`src/rtl/spi_slave_rx.sv`:
```
// SPI slave: resynchronizes the SPI bus into clk, assembles MOSI bytes into a
// first-word-fall-through RX FIFO and shifts a single reply byte out on MISO.
module spi_slave_rx #(
    parameter int FIFO_DEPTH = 4
) (
    input  logic                          clk,
    input  logic                          rst_n,
    input  logic                          cpol,
    input  logic                          cpha,
    input  logic                          spi_sclk,
    input  logic                          spi_cs_n,
    input  logic                          spi_mosi,
    output logic                          spi_miso,
    output logic [7:0]                    rx_data,
    output logic                          rx_valid,
    input  logic                          rx_ready,
    input  logic [7:0]                    tx_data,
    input  logic                          tx_wr,
    output logic [$clog2(FIFO_DEPTH):0]   rx_count,
    output logic                          overflow,
    output logic                          underrun,
    output logic                          frame_active
);

    localparam int AW = $clog2(FIFO_DEPTH);
    localparam int CW = AW + 1;
    localparam logic [CW-1:0] FULL_COUNT = CW'(FIFO_DEPTH);
    localparam logic [CW-1:0] CNT_ONE    = CW'(1);
    localparam logic [AW-1:0] PTR_ONE    = AW'(1);

    // Synchronizer chains: bit 0 is the first stage, edges come from bits 1 and 2.
    logic [2:0] sclk_sync_q, sclk_sync_d;
    logic [2:0] cs_sync_q, cs_sync_d;
    logic [1:0] mosi_sync_q, mosi_sync_d;

    logic cpol_q, cpol_d;
    logic cpha_q, cpha_d;

    logic [2:0] bit_cnt_q, bit_cnt_d;
    // Only seven bits are kept: the eighth goes straight from MOSI into the FIFO.
    logic [6:0] rx_shift_q, rx_shift_d;

    logic [7:0]    mem_q [FIFO_DEPTH];
    logic [7:0]    mem_d [FIFO_DEPTH];
    logic [AW-1:0] wr_ptr_q, wr_ptr_d;
    logic [AW-1:0] rd_ptr_q, rd_ptr_d;
    logic [CW-1:0] count_q, count_d;
    logic          overflow_q, overflow_d;

    logic [7:0] tx_shift_q, tx_shift_d;
    logic [7:0] tx_hold_q, tx_hold_d;
    logic       tx_pending_q, tx_pending_d;
    logic       underrun_q, underrun_d;

    logic       active;
    logic       cs_fall;
    logic       sclk_rise, sclk_fall;
    logic       lead_edge, trail_edge;
    logic       sample_edge, shift_edge;
    logic       push;
    logic [7:0] push_byte;
    logic       pop;
    logic       full;
    logic       wr_en;
    logic       tx_load;

    // NOTE: every always_comb assigns all of its outputs a default first, so no
    // path through the block can leave a value held and infer a latch.
    always_comb begin
        sclk_sync_d = {sclk_sync_q[1:0], spi_sclk};
        cs_sync_d   = {cs_sync_q[1:0], spi_cs_n};
        mosi_sync_d = {mosi_sync_q[0], spi_mosi};

        active    = ~cs_sync_q[1];
        cs_fall   = cs_sync_q[2] & ~cs_sync_q[1];
        sclk_rise = sclk_sync_q[1] & ~sclk_sync_q[2];
        sclk_fall = ~sclk_sync_q[1] & sclk_sync_q[2];

        // Mode only follows the pins between frames so it cannot change mid-byte.
        cpol_d = cs_sync_q[1] ? cpol : cpol_q;
        cpha_d = cs_sync_q[1] ? cpha : cpha_q;

        lead_edge   = cpol_q ? sclk_fall : sclk_rise;
        trail_edge  = cpol_q ? sclk_rise : sclk_fall;
        sample_edge = active & (cpha_q ? trail_edge : lead_edge);
        shift_edge  = active & (cpha_q ? lead_edge : trail_edge);
    end

    always_comb begin
        bit_cnt_d  = bit_cnt_q;
        rx_shift_d = rx_shift_q;
        push       = 1'b0;
        push_byte  = {rx_shift_q, mosi_sync_q[1]};

        if (!active) begin
            bit_cnt_d  = 3'd0;
            rx_shift_d = 7'd0;
        end else if (sample_edge) begin
            rx_shift_d = push_byte[6:0];
            bit_cnt_d  = bit_cnt_q + 3'd1;
            push       = (bit_cnt_q == 3'd7);
        end
    end

    always_comb begin
        pop        = (count_q != '0) & rx_ready;
        full       = (count_q == FULL_COUNT);
        wr_en      = push & (~full | pop);
        overflow_d = push & full & ~pop;

        mem_d    = mem_q;
        wr_ptr_d = wr_ptr_q;
        rd_ptr_d = rd_ptr_q;
        count_d  = count_q;

        if (wr_en) begin
            mem_d[wr_ptr_q] = push_byte;
            wr_ptr_d        = wr_ptr_q + PTR_ONE;
        end
        if (pop) begin
            rd_ptr_d = rd_ptr_q + PTR_ONE;
        end
        if (wr_en && !pop) begin
            count_d = count_q + CNT_ONE;
        end else if (!wr_en && pop) begin
            count_d = count_q - CNT_ONE;
        end
    end

    // The trailing edge right after a cpha=0 end-of-byte load sees bit_cnt=0
    // and must not shift, otherwise the next byte would lose its MSB.
    always_comb begin
        tx_load = (!cpha_q && (cs_fall || (sample_edge && bit_cnt_q == 3'd7)))
                | (cpha_q && shift_edge && bit_cnt_q == 3'd0);

        tx_shift_d   = tx_shift_q;
        tx_hold_d    = tx_hold_q;
        tx_pending_d = tx_pending_q;
        underrun_d   = 1'b0;

        if (tx_load) begin
            tx_shift_d   = tx_pending_q ? tx_hold_q : 8'hFF;
            underrun_d   = ~tx_pending_q;
            tx_pending_d = 1'b0;
        end else if (shift_edge && bit_cnt_q != 3'd0) begin
            tx_shift_d = {tx_shift_q[6:0], 1'b0};
        end

        // A write in the same cycle as a load stays pending for the next load.
        if (tx_wr) begin
            tx_hold_d    = tx_data;
            tx_pending_d = 1'b1;
        end
    end

    // NOTE: state registers use non-blocking assignments only, so every flop
    // samples the values computed before this edge regardless of block order.
    always_ff @(posedge clk or negedge rst_n) begin
        if (!rst_n) begin
            sclk_sync_q  <= 3'b000;
            cs_sync_q    <= 3'b111;
            mosi_sync_q  <= 2'b00;
            cpol_q       <= 1'b0;
            cpha_q       <= 1'b0;
            bit_cnt_q    <= 3'd0;
            rx_shift_q   <= 7'd0;
            wr_ptr_q     <= '0;
            rd_ptr_q     <= '0;
            count_q      <= '0;
            overflow_q   <= 1'b0;
            tx_shift_q   <= 8'd0;
            tx_hold_q    <= 8'd0;
            tx_pending_q <= 1'b0;
            underrun_q   <= 1'b0;
        end else begin
            sclk_sync_q  <= sclk_sync_d;
            cs_sync_q    <= cs_sync_d;
            mosi_sync_q  <= mosi_sync_d;
            cpol_q       <= cpol_d;
            cpha_q       <= cpha_d;
            bit_cnt_q    <= bit_cnt_d;
            rx_shift_q   <= rx_shift_d;
            wr_ptr_q     <= wr_ptr_d;
            rd_ptr_q     <= rd_ptr_d;
            count_q      <= count_d;
            overflow_q   <= overflow_d;
            tx_shift_q   <= tx_shift_d;
            tx_hold_q    <= tx_hold_d;
            tx_pending_q <= tx_pending_d;
            underrun_q   <= underrun_d;
        end
    end

    // NOTE: the FIFO storage is reset on purpose: rx_data shows the head entry
    // directly and must read 0 during and right after reset.
    always_ff @(posedge clk or negedge rst_n) begin
        if (!rst_n) begin
            for (int i = 0; i < FIFO_DEPTH; i++) begin
                mem_q[i] <= 8'd0;
            end
        end else begin
            mem_q <= mem_d;
        end
    end

    assign frame_active = active;
    assign spi_miso     = active & tx_shift_q[7];
    assign rx_valid     = (count_q != '0);
    assign rx_data      = mem_q[rd_ptr_q];
    assign rx_count     = count_q;
    assign overflow     = overflow_q;
    assign underrun     = underrun_q;

endmodule

```
`config.mk`:
```
export PLATFORM = ihp-sg13g2
export DESIGN_NAME = spi_slave_rx
export DESIGN_NICKNAME = d
export VERILOG_FILES = /design/src/rtl/spi_slave_rx.sv
export SDC_FILE = /design/constraint.sdc
export NUM_CORES = 1
export LEC_CHECK = 0
export ABC_AREA = 0
export BUFFER_PORTS_ARGS = -buffer_cell sg13g2_buf_4
export CAP_MARGIN = 20
export CORE_UTILIZATION = 62
export CTS_CLUSTER_SIZE = 4
export DETAILED_ROUTE_END_ITERATION = 7
export PLACE_DENSITY = 0.95
export SLEW_MARGIN = 10
export SYNTH_ARGS = -nofsm -noshare
export SYNTH_HDL_FRONTEND = slang
export SYNTH_SLANG_ARGS = --single-unit
```
`constraint.sdc`:
```
create_clock -name clk -period 2.2 [get_ports clk]
set_input_delay 0.11 -clock clk [delete_from_list [all_inputs] [get_ports clk]]
set_output_delay 0.11 -clock clk [all_outputs]
set_load 0.02 [all_outputs]
```
==> impl_metrics.env, run 1 <==
export IMPL_postCtsResizedCells=0
export IMPL_route_detailed_drc=0
export IMPL_rows=26
export IMPL_layout_setup_ws_ns=0.5194
export IMPL_tns_ns=0
export IMPL_p_leak_nw=211.6
export IMPL_cts_made_buffers=17
export IMPL_syn_area_sq_um=6269
export IMPL_startpoint_type="register"
export IMPL_end_kind="register"
export IMPL_synthToLayoutAreaGrowth_pct=19.54
export IMPL_crit_type="register to register"
export IMPL_drv_fanout=1
export IMPL_clk_path_buf_depth=2
export IMPL_pin_count=33
export IMPL_yosys_warnings=1
export IMPL_cts_tree="built"
export IMPL_worstPathRequired_ns=2.41
export IMPL_synth_top_area_share_pct=60.96
export IMPL_drive_above_1_share_pct=16.27
export IMPL_synth_distinct_cells=27
export IMPL_holdPathStages=3
export IMPL_cts_setup_buffers=0
export IMPL_synth_area_per_cell_sq_um=24.39
export IMPL_finClkSkew_ns=0.006758
export IMPL_taps=0
export IMPL_rsz0062_at_grt="false"
export IMPL_clk_latency_ns=0.33
export IMPL_finalSetupViolCount=0
export IMPL_r2r_end="mem_q[19]"
export IMPL_routed_via_count=2115
export IMPL_p_total_mw=3.385
export IMPL_dp_hpwl_um=6608
export IMPL_wl_um=8787
export IMPL_clk_pin_slew_ns=0.03
export IMPL_min_period_ns=1.681
export IMPL_final_util_pct=76.37
export IMPL_root_buffer="buf_4"
export IMPL_synthTopCellsByArea="dfrbpq_1 61%, mux2_1 17%, mux4_1 4.9%"
export IMPL_p_per_area_nw_per_um2=451.7
export IMPL_critical_path_arrival_ns=1.89
export IMPL_portBuffers=32
export IMPL_synth_seq_cells=78
export IMPL_ant_nets=0
export IMPL_drv_cap=0
export IMPL_synth_fp_nets=274
export IMPL_postCtsHoldBufs=17
export IMPL_synth_most_common_cell="dfrbpq_1"
export IMPL_place_ws_ns=0.5191
export IMPL_antenna_found_initial=0
export IMPL_reg2reg_depth=6
export IMPL_wl_per_cell_um=26.00
export IMPL_diodes=0
export IMPL_grt_ovfl_total=0
export IMPL_nets=355
export IMPL_peakVddDrop_uv=3046
export IMPL_grt_pass1_vias=2279
export IMPL_hold_path_endpoint="tx_pending_q"
export IMPL_max_freq_mhz=595.0
export IMPL_htreeDepth=4
export IMPL_hp_class="input pin to register"
export IMPL_syn_inst=257
export IMPL_drt_iter0_drc=140
export IMPL_finalCritPeriodShare_pct=76.39
export IMPL_worst_hold_slack_ns=0.1477
export IMPL_routed_via_density=6.257
export IMPL_timing_rr_start="cpol_q"
export IMPL_hp_start="tx_wr"
export IMPL_tightest_slew_ns=0.4349
export IMPL_fp_dieH_um=135.6
export IMPL_grt_start_max_net_pins=17
export IMPL_yosysSeqAreaShare_pct=60.96
export IMPL_first_pass_iters=4
export IMPL_track_usage_pct=7.351
export IMPL_status="finished, violations left"
export IMPL_finalHoldViolCount=0
export IMPL_gp_congestion=0.4770
export IMPL_die_w_um=135.6
export IMPL_crit_fanout=6
export IMPL_synthFlopType="dfrbpq_1"
export IMPL_synth_largest_area_cell="dfrbpq_1"
export IMPL_dieArea_sq_um=18370
export IMPL_violations="max-fanout violations"
export IMPL_core_region_area_sq_um=9812
export IMPL_slew_violations=0
export IMPL_initial_core_util_pct=63.89
export IMPL_clkSinkCount=78
export IMPL_slew_headroom_pct=82.65
export IMPL_reg2reg_slack_ns=0.52
export IMPL_grt_pass1_wl_um=14710
export IMPL_ys_top_cells_by_count="78 x dfrbpq_1, 60 x mux2_1, 18 x nand2_1"
-- layer usage --
metal   routed length (um)  vias up  global-route usage, %  part of all wire, %
Metal1                   -     1155                      -                    -
Metal5                   0        -                      0                    0
Metal3                3621       35                  10.65                   41
Metal4                 194        0                0.05149                  2.2
Metal2                4970      925                  19.77                   57
-- cell usage in the layout (no fill, tap or decap) --
cell           instances
xnor2_1                3
nor3_2                 5
and3_1                 2
xor2_1                 3
and4_1                 2
mux4_1                 8
nand2_1               18
buf_8                 16
buf_1                 23
nor2_1                 6
buf_4                 33
nand2b_1              13
mux2_2                 1
a221oi_1               1
dlygate4sd3_1         17
a21o_1                 2
nor3_1                 4
a21oi_1               12
inv_1                  9
nor4_1                 1
nor2b_1                3
o21ai_1                7
a22oi_1                1
and2_1                 2
or3_1                  1
nand3_1                6
nand4_1                1
dfrbpq_1              78
mux2_1                60
-- logic make-up (layout without fill, tap and decap cells) --
family          after synthesis  after routing  share of synthesized area [%]
flops                        78             78                          60.96
mux                          69             69                          22.55
simple gates                 64             64                          9.551
compound gates               23             23                          3.559
buf+inv                      17             98                          1.997
xor+xnor                      6              6                          1.389
-- where the power goes --
part	switching (mW)	internal [mW]
Clock	0.341	0.550
Combinational	0.139	0.288
Sequential	0.0384	2.03
-- worst max-delay path, cell delays in order (launching register included) --
cell and delay, ns:
dfrbpq_1 0.22, xor2_1 0.21, mux2_2 0.17, nand3_1 0.27, nor3_2 0.25, buf_1 0.24
mux2_1 0.20
-- how the worst max path moves through the flow --
stage / start / end / cells after the start
finish: cpol_q / mem_q[19] / 6
CTS: cpol_q / mem_q[19] / 6
global placement: cpol_q / mem_q[25] / 5
floorplan: cs_sync_q[1] / mem_q[17] / 7
detailed placement: cpol_q / mem_q[26] / 5
global route: cpol_q / mem_q[19] / 6
-- stage by stage --
step | std cells | cell area [sq um]
floorplan | 257 | 6269
global placement | 302 | 6813
detailed placement | 302 | 6813
CTS | 338 | 7493
global route | 338 | 7493
finish | 338 | 7493
-- flip-flops by register name (all words and copies together) (netlist names) --
name,count
bit_cnt_q,3
cpha_q,1
cpol_q,1
cs_sync_q,3
mem_q,32
mosi_sync_q,2
overflow,1
rd_ptr_q,2
rx_count,3
rx_shift_q,7
sclk_sync_q,3
tx_hold_q,8
tx_pending_q,1
tx_shift_q,8
underrun,1
wr_ptr_q,2
-- final cells by class --
cell class	count	area, sq um
sequential	78	3821
multi-input combinational	162	2322
fill	342	2319
timing repair buffer	72	909.0
clock buffer	17	391.9
inverter	7	38.10
clock inverter	2	10.89
Power figures use the tool's default switching activity.
==> run 2: changes to the inputs <==
--- a/config.mk
+++ b/config.mk
@@ -8,10 +8,10 @@
 export ABC_AREA = 0
 export BUFFER_PORTS_ARGS = -buffer_cell sg13g2_buf_4
 export CAP_MARGIN = 20
-export CORE_UTILIZATION = 62
+export CORE_UTILIZATION = 52
 export CTS_CLUSTER_SIZE = 4
 export DETAILED_ROUTE_END_ITERATION = 7
-export PLACE_DENSITY = 0.95
+export PLACE_DENSITY = 0.89
 export SLEW_MARGIN = 10
 export SYNTH_ARGS = -nofsm -noshare
 export SYNTH_HDL_FRONTEND = slang
==> constraint.sdc (replaced) <==
create_clock -name clk -period 1.49 [get_ports clk]
set_input_delay 0.0745 -clock clk [delete_from_list [all_inputs] [get_ports clk]]
set_output_delay 0.0745 -clock clk [all_outputs]
set_load 0.02 [all_outputs]
==> impl_metrics.env, run 2 (same netlist as run 1, synthesis figures left out) <==
export IMPL_status="finished, violations left"
export IMPL_violations="max-fanout violations"
export IMPL_top_register="mem_q"
export IMPL_rows=28
export IMPL_crit_fanout=8
export IMPL_holdPathStages=3
export IMPL_cp_buffers_inverters=1
export IMPL_dp_hpwl_um=6569
export IMPL_fin_area_sq_um=7628
export IMPL_htreeDepth=4
export IMPL_routed_via_density=6.040
export IMPL_worstPathRequired_ns=1.71
export IMPL_critical_path_arrival_ns=1.59
export IMPL_final_common_cell="dfrbpq_1"
export IMPL_r2r_end="tx_shift_q[4]"
export IMPL_drv_cap=0
export IMPL_largest_reg_flops=32
export IMPL_finalCritPeriodShare_pct=91.95
export IMPL_tns_ns=0
export IMPL_wl_per_cell_um=26.30
export IMPL_dp_cells=310
export IMPL_startpoint_type="register"
export IMPL_pin_count=33
export IMPL_clkSinkCount=78
export IMPL_finalSetupViolCount=0
export IMPL_seq_area_sq_um=3821
export IMPL_slew_violations=0
export IMPL_wl_um=9204
export IMPL_nets=367
export IMPL_drt_iter0_drc=106
export IMPL_reg2reg_slack_ns=0.12
export IMPL_cp_top_family="multiplexers"
export IMPL_reg2reg_depth=6
export IMPL_slew_headroom_pct=88.93
export IMPL_end_kind="register"
export IMPL_grt_start_max_net_pins=17
export IMPL_cp_slowest_cell="buf_1"
export IMPL_layout_common_cells="78 x dfrbpq_1, 60 x mux2_1, 34 x buf_4"
export IMPL_max_freq_mhz=729.9
export IMPL_reg_top3="mem_q (32), tx_hold_q (8), tx_shift_q (8)"
export IMPL_track_usage_pct=6.341
export IMPL_portBuffers=32
export IMPL_grt_pass1_vias=2330
export IMPL_p_leak_nw=317.2
export IMPL_taps=0
export IMPL_slowest_delay_ns=0.23
export IMPL_timing_rr_start="cpha_q"
export IMPL_peakVddDrop_uv=9185
export IMPL_core_region_area_sq_um=11580
export IMPL_synthToLayoutAreaGrowth_pct=21.68
export IMPL_finalHoldViolCount=0
export IMPL_die_w_um=144.8
export IMPL_finClkSkew_ns=0.003485
export IMPL_grt_pass1_wl_um=14980
export IMPL_tightest_slew_ns=0.2776
export IMPL_fillerInstances=473
export IMPL_hold_path_endpoint="tx_pending_q"
export IMPL_clk_path_buf_depth=2
export IMPL_clk_latency_ns=0.33
export IMPL_crit_chain="xor2_1 -> mux2_1 -> o21ai_1 -> o21ai_1 -> buf_1 -> mux2_1"
export IMPL_fp_dieH_um=144.8
export IMPL_dieArea_sq_um=20970
export IMPL_drive_above_1_share_pct=17.71
export IMPL_routed_via_count=2114
export IMPL_root_buffer="buf_4"
export IMPL_stdcell_count=350
export IMPL_cts_tree="built"
export IMPL_diodes=0
export IMPL_final_util_pct=65.85
export IMPL_antenna_found_initial=0
export IMPL_drv_fanout=1
export IMPL_gp_congestion=0.4810
export IMPL_initial_core_util_pct=54.12
export IMPL_ant_nets=0
export IMPL_first_pass_iters=4
export IMPL_grt_ovfl_total=0
export IMPL_hp_start="tx_wr"
export IMPL_dpl_cell_area_sq_um=6897
export IMPL_min_period_ns=1.370
export IMPL_hp_class="input pin to register"
export IMPL_multiInputGateArea_sq_um=2322
export IMPL_route_detailed_drc=0
export IMPL_crit_type="register to register"
export IMPL_p_per_area_nw_per_um2=658.5
export IMPL_clk_pin_slew_ns=0.03
export IMPL_cts_made_buffers=17
run 2: cell types whose count changed in the layout (fill, tap and decap cells not counted):
cell / change
buf_1: +5
buf_4: +1
buf_8: +2
buf_2: +4
run 2: cell type report:
class | count | area share [%]
timing repair buffer | 84 | 13.68
clock inverter | 2 | 0.1427
inverter | 7 | 0.4995
multi-input combinational | 162 | 30.45
sequential | 78 | 50.10
clock buffer | 17 | 5.138
run 2: worst max path at each step:
| stage | startpoint | to | slack, ns | cells past startpoint |
|---|---|---|---|---|
| 3_3_place_gp | cpol_q | tx_shift_q[1] | 0.15 | 6 |
| 2_1_floorplan | cs_sync_q[1] | mem_q[17] | 0.10 | 7 |
| 6_report | cpha_q | tx_shift_q[4] | 0.12 | 6 |
| 5_1_grt | cpha_q | tx_shift_q[0] | -0.01 | 6 |
| 4_1_cts | cpol_q | mem_q[23] | 0.06 | 7 |
| 3_5_place_dp | cpol_q | mem_q[19] | 0.07 | 7 |
run 2: metal layers:
metal | part of all wire, % | wire, um | track usage, %
Metal4 | 1.4 | 126 | 0
Metal5 | 0 | 0 | 0
Metal3 | 41 | 3755 | 8.965
Metal2 | 58 | 5323 | 17.48
run 2: worst min-delay path: cells and delay by family:
kind,cells,cell delay (ns)
compound gates,1,0.11
buf+inv,2,0.21
run 2: what timing repair did:
| item | in CTS | in global routing |
|---|---|---|
| setup buffers | 0 | 4 |
| hold endpoints to repair | 17 | 0 |
| endpoints found under the setup margin | 0 | 30 |
| hold buffers | 17 | 0 |
| gates resized for setup | 0 | 1 |
run 2: report_power, final:
group	internal [mW]	switching, mW	total (mW)
Sequential	2.99	0.0580	3.05
Clock	0.812	0.521	1.33
Combinational	0.430	0.207	0.637
Total	4.24	0.786	5.02
run 2: metrics by stage:
step	setup slack (ns)	hold slack, ns	total power [mW]
after floorplan	0.1024	0.1067	3.542
after global routing	-0.01175	0.09340	5.186
after global placement	0.1466	0.1662	3.664
after detailed placement	0.07411	0.1666	3.685
final	0.1200	0.1082	5.023
after CTS	0.05664	0.09800	5.047
==> run 3: changes to the inputs <==
--- a/config.mk
+++ b/config.mk
@@ -8,10 +8,10 @@
 export ABC_AREA = 0
 export BUFFER_PORTS_ARGS = -buffer_cell sg13g2_buf_4
 export CAP_MARGIN = 20
-export CORE_UTILIZATION = 52
+export CORE_UTILIZATION = 58
 export CTS_CLUSTER_SIZE = 4
 export DETAILED_ROUTE_END_ITERATION = 7
-export PLACE_DENSITY = 0.89
+export PLACE_DENSITY = 0.93
 export SLEW_MARGIN = 10
 export SYNTH_ARGS = -nofsm -noshare
 export SYNTH_HDL_FRONTEND = slang
==> constraint.sdc (replaced) <==
create_clock -name clk -period 1.4 [get_ports clk]
set_input_delay 0.07 -clock clk [delete_from_list [all_inputs] [get_ports clk]]
set_output_delay 0.07 -clock clk [all_outputs]
set_load 0.02 [all_outputs]
==> impl_metrics.env, run 3 (same netlist as run 1, synthesis figures left out) <==
export IMPL_status="finished, violations left"
export IMPL_violations="max-fanout violations"
export IMPL_cp_buffers_inverters=2
export IMPL_min_period_ns=1.312
export IMPL_htreeDepth=4
export IMPL_finalSetupViolCount=0
export IMPL_p_leak_nw=254.3
export IMPL_dieArea_sq_um=19310
export IMPL_finClkSkew_ns=0.005037
export IMPL_reg2reg_slack_ns=0.09
export IMPL_reg_top3="mem_q (32), tx_hold_q (8), tx_shift_q (8)"
export IMPL_grt_pass1_wl_um=14520
export IMPL_seq_area_sq_um=3821
export IMPL_timing_rr_start="cpha_q"
export IMPL_cts_tree="built"
export IMPL_p_per_area_nw_per_um2=699.9
export IMPL_stdcell_count=348
export IMPL_clk_latency_ns=0.34
export IMPL_wl_per_cell_um=25.44
export IMPL_root_buffer="buf_4"
export IMPL_routed_via_density=6.193
export IMPL_clkSinkCount=78
export IMPL_critical_path_arrival_ns=1.53
export IMPL_end_kind="register"
export IMPL_drive_above_1_share_pct=18.39
export IMPL_core_region_area_sq_um=10580
export IMPL_slowest_delay_ns=0.22
export IMPL_peakVddDrop_uv=5491
export IMPL_tightest_slew_ns=0.2705
export IMPL_pin_count=33
export IMPL_path_depth=7
export IMPL_hp_class="input pin to register"
export IMPL_diodes=0
export IMPL_slew_violations=0
export IMPL_antenna_found_initial=0
export IMPL_cts_made_buffers=17
export IMPL_cp_common_cell="mux2_1"
export IMPL_routed_via_count=2155
export IMPL_cp_slowest_cell="dfrbpq_1"
export IMPL_first_pass_iters=4
export IMPL_max_freq_mhz=762.2
export IMPL_crit_chain="xor2_1 -> buf_1 -> mux2_1 -> nor3_2 -> buf_4 -> mux2_1 -> mux2_1"
export IMPL_top_register="mem_q"
export IMPL_portBuffers=32
export IMPL_worst_hold_slack_ns=0.1185
export IMPL_ant_nets=0
export IMPL_dp_cells=310
export IMPL_crit_fanout=8
export IMPL_rows=27
export IMPL_route_detailed_drc=0
export IMPL_crit_type="register to register"
export IMPL_wl_um=8853
export IMPL_dp_hpwl_um=6163
export IMPL_nets=365
export IMPL_largest_reg_flops=32
export IMPL_grt_pass1_vias=2370
export IMPL_critical_path_endpoint="tx_shift_q[1]"
export IMPL_drv_fanout=1
export IMPL_finalCritPeriodShare_pct=93.72
export IMPL_final_util_pct=72.09
export IMPL_clk_path_buf_depth=2
export IMPL_worstPathRequired_ns=1.62
export IMPL_fillerInstances=388
export IMPL_die_w_um=139.0
export IMPL_r2r_end="tx_shift_q[1]"
export IMPL_track_usage_pct=6.798
export IMPL_fp_dieH_um=139.0
export IMPL_synthToLayoutAreaGrowth_pct=21.68
export IMPL_drt_iter0_drc=127
export IMPL_layout_common_cells="78 x dfrbpq_1, 60 x mux2_1, 36 x buf_4"
export IMPL_initial_core_util_pct=59.24
export IMPL_grt_ovfl_total=0
export IMPL_multiInputGateArea_sq_um=2322
export IMPL_taps=0
export IMPL_reg2reg_depth=7
export IMPL_rsz0062_at_grt="false"
export IMPL_grt_start_max_net_pins=17
export IMPL_slew_headroom_pct=89.21
export IMPL_cp_top_family="multiplexers"
export IMPL_final_common_cell="dfrbpq_1"
export IMPL_drv_cap=0
export IMPL_clk_pin_slew_ns=0.03
export IMPL_finalHoldViolCount=0
export IMPL_gp_congestion=0.4744
export IMPL_startpoint_type="register"
export IMPL_critPathLaunch="cpha_q"
==> run 3: cell count changes in the layout (fill, tap and decap cells not counted), sizes merged <==
| cell | previous run | this run |
|---|---|---|
| buf | 84 | 82 |
==> run 3: worst min path at each step <==
stage	from	end	slack (ns)	cells after the start
finish	tx_wr	tx_pending_q	0.12	3
global route	tx_wr	tx_pending_q	0.11	3
CTS	tx_wr	tx_pending_q	0.09	3
detailed placement	spi_sclk	sclk_sync_q[0]	0.16	1
global placement	spi_sclk	sclk_sync_q[0]	0.16	1
floorplan	spi_mosi	mosi_sync_q[0]	0.10	0
==> run 3: cell type report <==
cell class,count,area share [%]
sequential,78,50.10
multi-input combinational,162,30.45
timing repair buffer,82,13.68
clock buffer,17,5.138
inverter,7,0.4995
clock inverter,2,0.1427
==> run 3: layer usage <==
metal / track usage [%] / wire length, um
Metal5: 0 / 0
Metal4: 0 / 103
Metal3: 10.75 / 3809
Metal2: 17.22 / 4940
==> run 3: what timing repair did <==
item | CTS | global route
endpoints found under the setup margin | 6 | 40
hold buffers | 17 | 0
pin swaps | 0 | 1
setup buffers | 0 | 2
endpoints found under the hold margin | 18 | 0
resized for setup | 1 | 7
==> run 3: power by group <==
part | total (mW) | internal (mW) | switching, mW
logic | 0.680 | 0.459 | 0.221
clock network | 1.41 | 0.865 | 0.546
registers | 3.25 | 3.19 | 0.0607
==> run 3: worst reg2reg max path, delay by kind of cell, from the launching register on <==
family                 cells  stage delay (ns)
AND/OR/NAND/NOR            1             0.07
XOR/XNOR                   1             0.19
multiplexers               3             0.45
buffers and inverters      2             0.26
flip-flops                 1             0.22
==> run 3: through the flow <==
step,cell area [sq um],worst slack [ns],TNS [ns],power [mW]
2_1_floorplan,6269,0.01244,0,3.770
3_3_place_gp,6889,0.04203,0,3.901
3_5_place_dp,6889,-0.005737,-0.01242,3.916
4_1_cts,7571,0.005668,0,5.365
5_1_grt,7628,0.009534,0,5.535
6_report,7628,0.08797,0,5.339
